==> config.mk <==
export PLATFORM = ihp-sg13g2
export DESIGN_NAME = tnn_neuron_feeder
export DESIGN_NICKNAME = d
export VERILOG_FILES = /design/src/rtl/tnn_neuron_feeder.sv
export SDC_FILE = /design/constraint.sdc
export NUM_CORES = 1
export LEC_CHECK = 0
export BUFFER_PORTS_ARGS = -buffer_cell sg13g2_buf_2
export CAP_MARGIN = 20
export CELL_PAD_IN_SITES_DETAIL_PLACEMENT = 1
export CELL_PAD_IN_SITES_GLOBAL_PLACEMENT = 2
export CORE_UTILIZATION = 39
export CTS_CLUSTER_DIAMETER = 50
export DETAILED_ROUTE_END_ITERATION = 10
export HOLD_SLACK_MARGIN = 0.1
export PLACE_DENSITY = 0.84
export SYNTH_ARGS = -nofsm -noshare
export SYNTH_HDL_FRONTEND = slang
export SYNTH_SLANG_ARGS = --single-unit
export TNS_END_PERCENT = 1
==> constraint.sdc <==
create_clock -name i_clk -period 2.38 [get_ports i_clk]
set_clock_uncertainty 0.05 [all_clocks]
set_input_delay 0.119 -clock i_clk [delete_from_list [all_inputs] [get_ports i_clk]]
set_output_delay 0.119 -clock i_clk [all_outputs]
set_load 0.005 [all_outputs]
==> src/rtl/tnn_neuron_feeder.sv <==
// Serial front end for a combinational five-operand TNN neuron core: packs 3-bit
// beats into op_a..op_e, samples the core decision once, returns it over valid/ready.
module tnn_neuron_feeder #(
    parameter int OPW  = 3,
    parameter int NOPS = 5,
    parameter int CNTW = 16
) (
    input  logic            i_clk,
    input  logic            i_rst_n,
    input  logic            i_in_valid,
    output logic            o_in_ready,
    input  logic [OPW-1:0]  i_in_data,
    input  logic            i_in_sof,
    output logic [OPW-1:0]  o_op_a,
    output logic [OPW-1:0]  o_op_b,
    output logic [OPW-1:0]  o_op_c,
    output logic [OPW-1:0]  o_op_d,
    output logic [OPW-1:0]  o_op_e,
    input  logic            i_core_out,
    output logic            o_out_valid,
    input  logic            i_out_ready,
    output logic            o_out_bit,
    output logic            o_frame_err,
    output logic [CNTW-1:0] o_frame_cnt
);

    localparam logic [1:0] S_COLLECT = 2'd0;
    localparam logic [1:0] S_EVAL    = 2'd1;
    localparam logic [1:0] S_RESP    = 2'd2;

    localparam int              IDXW     = $clog2(NOPS);
    localparam logic [IDXW-1:0] LAST_IDX = IDXW'(NOPS - 1);

    logic [1:0]      r_state;
    logic [IDXW-1:0] r_idx;
    logic [OPW-1:0]  r_ops [NOPS];
    logic            r_outBit;
    logic            r_frameErr;
    logic [CNTW-1:0] r_frameCnt;

    logic w_beatTaken;
    logic w_handshake;

    assign w_beatTaken = i_in_valid && (r_state == S_COLLECT);
    assign w_handshake = i_out_ready && (r_state == S_RESP);

    // A sof beat always restarts the frame; a non-sof beat with no frame open is dropped.
    always_ff @(posedge i_clk or negedge i_rst_n) begin
        if (!i_rst_n) begin
            r_state    <= S_COLLECT;
            r_idx      <= '0;
            r_frameErr <= 1'b0;
        end else begin
            r_frameErr <= 1'b0;
            case (r_state)
                S_COLLECT: begin
                    if (w_beatTaken) begin
                        if (i_in_sof) begin
                            r_idx      <= IDXW'(1);
                            r_frameErr <= (r_idx != '0);
                        end else if (r_idx == '0) begin
                            r_frameErr <= 1'b1;
                        end else if (r_idx == LAST_IDX) begin
                            r_idx   <= '0;
                            r_state <= S_EVAL;
                        end else begin
                            r_idx <= r_idx + 1'b1;
                        end
                    end
                end
                S_EVAL: begin
                    r_state <= S_RESP;
                end
                S_RESP: begin
                    if (i_out_ready) begin
                        r_state <= S_COLLECT;
                    end
                end
                default: begin
                    r_state <= S_COLLECT;
                end
            endcase
        end
    end

    always_ff @(posedge i_clk or negedge i_rst_n) begin
        if (!i_rst_n) begin
            for (int i = 0; i < NOPS; i++) begin
                r_ops[i] <= '0;
            end
        end else if (w_beatTaken) begin
            if (i_in_sof) begin
                r_ops[0] <= i_in_data;
            end else if (r_idx != '0) begin
                r_ops[r_idx] <= i_in_data;
            end
        end
    end

    // The operands have been stable for the whole EVAL cycle, so the core output has settled.
    always_ff @(posedge i_clk or negedge i_rst_n) begin
        if (!i_rst_n) begin
            r_outBit <= 1'b0;
        end else if (r_state == S_EVAL) begin
            r_outBit <= i_core_out;
        end
    end

    always_ff @(posedge i_clk or negedge i_rst_n) begin
        if (!i_rst_n) begin
            r_frameCnt <= '0;
        end else if (w_handshake) begin
            r_frameCnt <= r_frameCnt + 1'b1;
        end
    end

    assign o_in_ready  = (r_state == S_COLLECT);
    assign o_out_valid = (r_state == S_RESP);
    assign o_out_bit   = r_outBit;
    assign o_frame_err = r_frameErr;
    assign o_frame_cnt = r_frameCnt;
    assign o_op_a      = r_ops[0];
    assign o_op_b      = r_ops[1];
    assign o_op_c      = r_ops[2];
    assign o_op_d      = r_ops[3];
    assign o_op_e      = r_ops[4];

endmodule

-- Yosys cells after proc, flatten, opt, wreduce, memory -nomap -nowiden
Cells that the tools add are included.
- $add $sub $neg: 2
- equality and inequality tests: 9
- muxes and demuxes: 18
- bitwise gates (word level): 2
- $lt $le $gt $ge: 2
- reduce and logical (&&, ||, !) cells: 11
- operators by type and width (operator ; count):
    16-bit by 1-bit adder with 16-bit output (second input constant) ; 1
    15-bit bitwise mux ; 1
    15-bit two-way mux ; 1
    3-bit two-way mux ; 5
    2-bit two-way mux ; 5
    3-bit demux with 3-bit select ; 1
    2-bit by 1-bit != test with 1-bit output (second input constant) ; 3
    2-bit != test (second input constant) ; 3
    2-bit case mux with 3 select lines ; 1
    3-bit AND reduction ; 2
    5-bit AND reduction ; 1
    4-bit greater-or-equal comparator (second input constant) ; 1
    4-bit by 1-bit < comparator with 1-bit output (second input constant) ; 1
    1-bit two-way mux ; 4
    3-bit inverter with 4-bit output ; 1
    3-bit by 1-bit adder with 3-bit output (second input constant) ; 1
    3-bit equality test (second input constant) ; 1
    1-bit logical AND ; 3
    3-bit logical NOT ; 1
    3-bit nonzero test ; 1
    2-bit by 1-bit equality test with 1-bit output (second input constant) ; 1
    2-bit equality test (second input constant) ; 1
    2-bit logical NOT ; 1
    2-bit AND reduction ; 1
    2 further kinds ; 2
- output and inout port bits: 35
- bits of input ports: 9
- bits in registers: 38
- logic and storage cells: 54

-- Longest topological paths before layout
- depth in word-level cells: 8
- depth in mapped cells: 5

-- Least setup slack after synthesis
OpenSTA, ideal clock, no wires.
- path type: register to register
- from: register r_state[0]
- to: register r_frameCnt[9], in the netlist o_frame_cnt[9]
- stages on the path, launching flop included: 5
- slack: 1.298 ns
- period minus slack after synthesis: 1.082 ns
- arrival: 0.909 ns
- required time: 2.207 ns
- cell sequence: dfrbpq_1 nand3b_1 nor4_2 nand4_1 xnor2_1
- longest elaborated chain between the ends: 2
- RTL lines (element ; line ; source):
    start, declared ; 34 ; logic [1:0] r_state;
    start signal, assigned ; 50 ; r_state <= S_COLLECT;
    start signal, assigned ; 65 ; r_state <= S_EVAL;
    start signal, assigned ; 72 ; r_state <= S_RESP;
    2-bit equality test ; 45 ; assign w_handshake = i_out_ready && (r_state == S_RESP);
    1-bit logical AND ; 45 ;
    end signal, assigned ; 113 ; r_frameCnt <= r_frameCnt + 1'b1;
    end, declared ; 39 ; logic [CNTW-1:0] r_frameCnt;
No other way between the ends.
A chain may end at the register's enable or synchronous reset.

-- Final worst setup path
- from: input i_out_ready
- to: register r_frameCnt[12], in the netlist o_frame_cnt[12]
- longest elaborated chain between the ends: 1
- RTL lines (element ; line ; source):
    start, declared ; 21 ; input logic i_out_ready,
    1-bit logical AND ; 45 ;
No other way between the ends.

==> results_dict.tcl <==
set metrics [dict create \
    hpwl_mm 4.06 \
    cts_root_buf "buf_4" \
    finalWeightedCongestion 0.565 \
    cts.clk_slew.worst_paths_ns 0.04 \
    cts_resized 0 \
    fmax_ghz 0.749 \
    slew_viol_final 0 \
    nets 200 \
    core_area_um2 7110 \
    path_max_fanout 7 \
    synth_fp_nets 133 \
    ys.warnings.count 1 \
    overflow 0 \
    cts.sinks 38 \
    max-vdd-ir-drop_uv 8300 \
    wire_per_inst_um 27.5 \
    post-route-period-util 0.561 \
    synth_area_um2 2880 \
    io_pins 44 \
    metal2_usage 0.132 \
    arrival_ns 1.38 \
    rsz0062_at_grt "no" \
    drv_fanout 0 \
    syn_avg_cell_area_um2 23.3 \
    fin_tns_setup_ns 0 \
    clockBufferDepth 2 \
    rows 22 \
    cap_violations 0 \
    outcome "finished, final reports clean" \
    dieArea_um2 14600 \
    p_leak_nw 226 \
    htree_levels 3 \
    required_ns 2.42 \
    grt_use_metal4 0 \
    cts_setup_buffers 0 \
    ys_seq_area_frac 0.645 \
    diodes 0 \
    ctsHoldBuffers 9 \
    dp.cells 171 \
    drc_errors 0 \
    vias 1103 \
    grt_pass1_vias 1258 \
    layout.cells.non_filler 191 \
    ant_nets 0 \
    grt_usage 0.0535 \
    clk_latency_ns 0.22 \
    synthCells 124 \
    drtIter0Drc 39 \
    wl_mm 5.25 \
    ys_types 21 \
    drt_pass1_iterations 4 \
    die_x_um 121 \
    grt_use_metal3 0.0874 \
    place.port_buffers 43 \
    die_h_um 121 \
    hold_path.class "reg2reg" \
    worstSetupPathType "in2reg" \
    layout-drive-gt1-share 0.283 \
    cts_buffers 9 \
    end_kind "register" \
    hold_viol 0 \
    p_per_area_nw_per_um2 456 \
    synth_seq_cells 38 \
    top_usage_layer "Metal2" \
    fillCellCount 449 \
    synthToLayoutAreaGrowth_pct 24.5 \
    finalSetupViolCount 0 \
    start_kind "input pin" \
    cts_tree "done" \
    start_util 0.406 \
    grt_pass1_wl_mm 8.32 \
    relSlewSlack 0.867 \
    routed_via_density 5.77 \
    taps 0 \
    grt_antenna_before_repair 0 \
    grt_start_max_net_pins 9 \
    fin_crit_ns 1.34 \
    worstMarginPinSlew_ns 0.333 \
]
-- path summary, 6_finish.rpt --
check / from / end / slack, ns / cells after the start
worst max-delay path: i_out_ready / o_frame_cnt[12] / 1.04 / 6
worst min-delay path: o_frame_cnt[15] / o_frame_cnt[15] / 0.23 / 1
worst max register to register: r_state[0] / o_frame_cnt[12] / 1.14 / 4
worst min register to register: o_frame_cnt[15] / o_frame_cnt[15] / 0.23 / 1
max in group asynchronous: i_rst_n / o_frame_cnt[11] / 1.35 / 4
min in group asynchronous: i_rst_n / r_idx[0] / 0.44 / 2
-- cells in the final DEF (no fill, tap or decap) --
master         netlist  routed
and4_1               2       2
nand2_1              9       9
inv_1                5       7
nand3_1              6       6
nor4_2               1       1
buf_4                0       9
a21o_1               1       1
xnor2_1             13      13
nand3b_1             1       1
nor2_1               5       5
nor2_2               1       1
nand4_1              5       5
dlygate4sd3_1        0       9
nor3_1               2       2
o21ai_1              4       4
mux2_1              16      16
nor2b_1              4       4
buf_2                1      43
and3_1               2       2
buf_1                0       5
a21oi_1              1       1
dfrbpq_1            38      38
and2_1               3       3
xor2_1               4       4
-- metal layers --
metal / vias to the layer above / wire length, µm
Metal1: 592 / -
Metal2: 509 / 2860
Metal3: 2 / 2390
Metal4: 0 / 4
Metal5: - / 0
-- logic make-up (layout without fill, tap and decap cells) --
logic type,Yosys count,after routing,share of synthesized area
DFF,38,38,0.645
buffers and inverters,6,73,0.0126
AOI/OAI and AO/OA,6,6,0.0201
xor gates and xnor gates,17,17,0.0855
and+or+nand+nor,41,41,0.136
muxes,16,16,0.101
-- flip-flops by register name, indices dropped and copies added (netlist names) --
signal,count
o_op_d,3
o_op_a,3
o_op_e,3
o_out_bit,1
o_op_b,3
o_frame_err,1
r_idx,3
r_state,2
o_op_c,3
o_frame_cnt,16
-- final cells by class --
class	count	area, µm²	area share
flip-flops and latches	38	1860	0.518
clock buffers	9	131	0.0364
inverters	5	27.2	0.00758
repair buffers	57	573	0.160
clock inverters	2	10.9	0.00303
multi-input cells	80	987	0.275
-- where the power goes --
| group | internal [mW] | switching [mW] |
|---|---|---|
| Sequential | 1.05 | 0.0581 |
| Clock | 0.141 | 0.135 |
| Combinational | 0.153 | 0.0984 |
| Total | 1.34 | 0.291 |
-- synthesized netlist by cell type --
cell / count / area, µm²
xnor2_1: 13 / 189
nand4_1: 5 / 54.4
nand3_1: 6 / 54.4
nor2_2: 1 / 10.9
o21ai_1: 4 / 36.3
a21oi_1: 1 / 9.07
a21o_1: 1 / 12.7
dfrbpq_1: 38 / 1860
and3_1: 2 / 25.4
nor4_2: 1 / 21.8
buf_2: 1 / 9.07
inv_1: 5 / 27.2
nor2b_1: 4 / 36.3
and4_1: 2 / 29.0
xor2_1: 4 / 58.1
mux2_1: 16 / 290
and2_1: 3 / 27.2
nand2_1: 9 / 65.3
nor3_1: 2 / 18.1
nand3b_1: 1 / 12.7
nor2_1: 5 / 36.3
-- stage by stage --
step | hold WS, ns | power [mW] | area (µm²) | util | setup slack [ns]
after global routing | 0.247 | 1.71 | 3590 | 0.505 | 0.947
final | 0.230 | 1.64 | 3590 | 0.505 | 1.04
after CTS | 0.235 | 1.66 | 3590 | 0.505 | 1.04
after floorplan | 0.151 | 1.21 | 2880 | - | 1.30
after global placement | 0.219 | 1.35 | 3300 | 0.465 | 1.20
after detailed placement | 0.221 | 1.37 | 3300 | 0.465 | 1.15
-- worst max-delay path, cell delays in order --
cell and delay (ns):
dlygate4sd3_1 0.35, buf_2 0.08, nand3b_1 0.18, nor4_2 0.34, and3_1 0.21, xor2_1 0.10
Note: power is estimated with default switching activity, not from simulation.
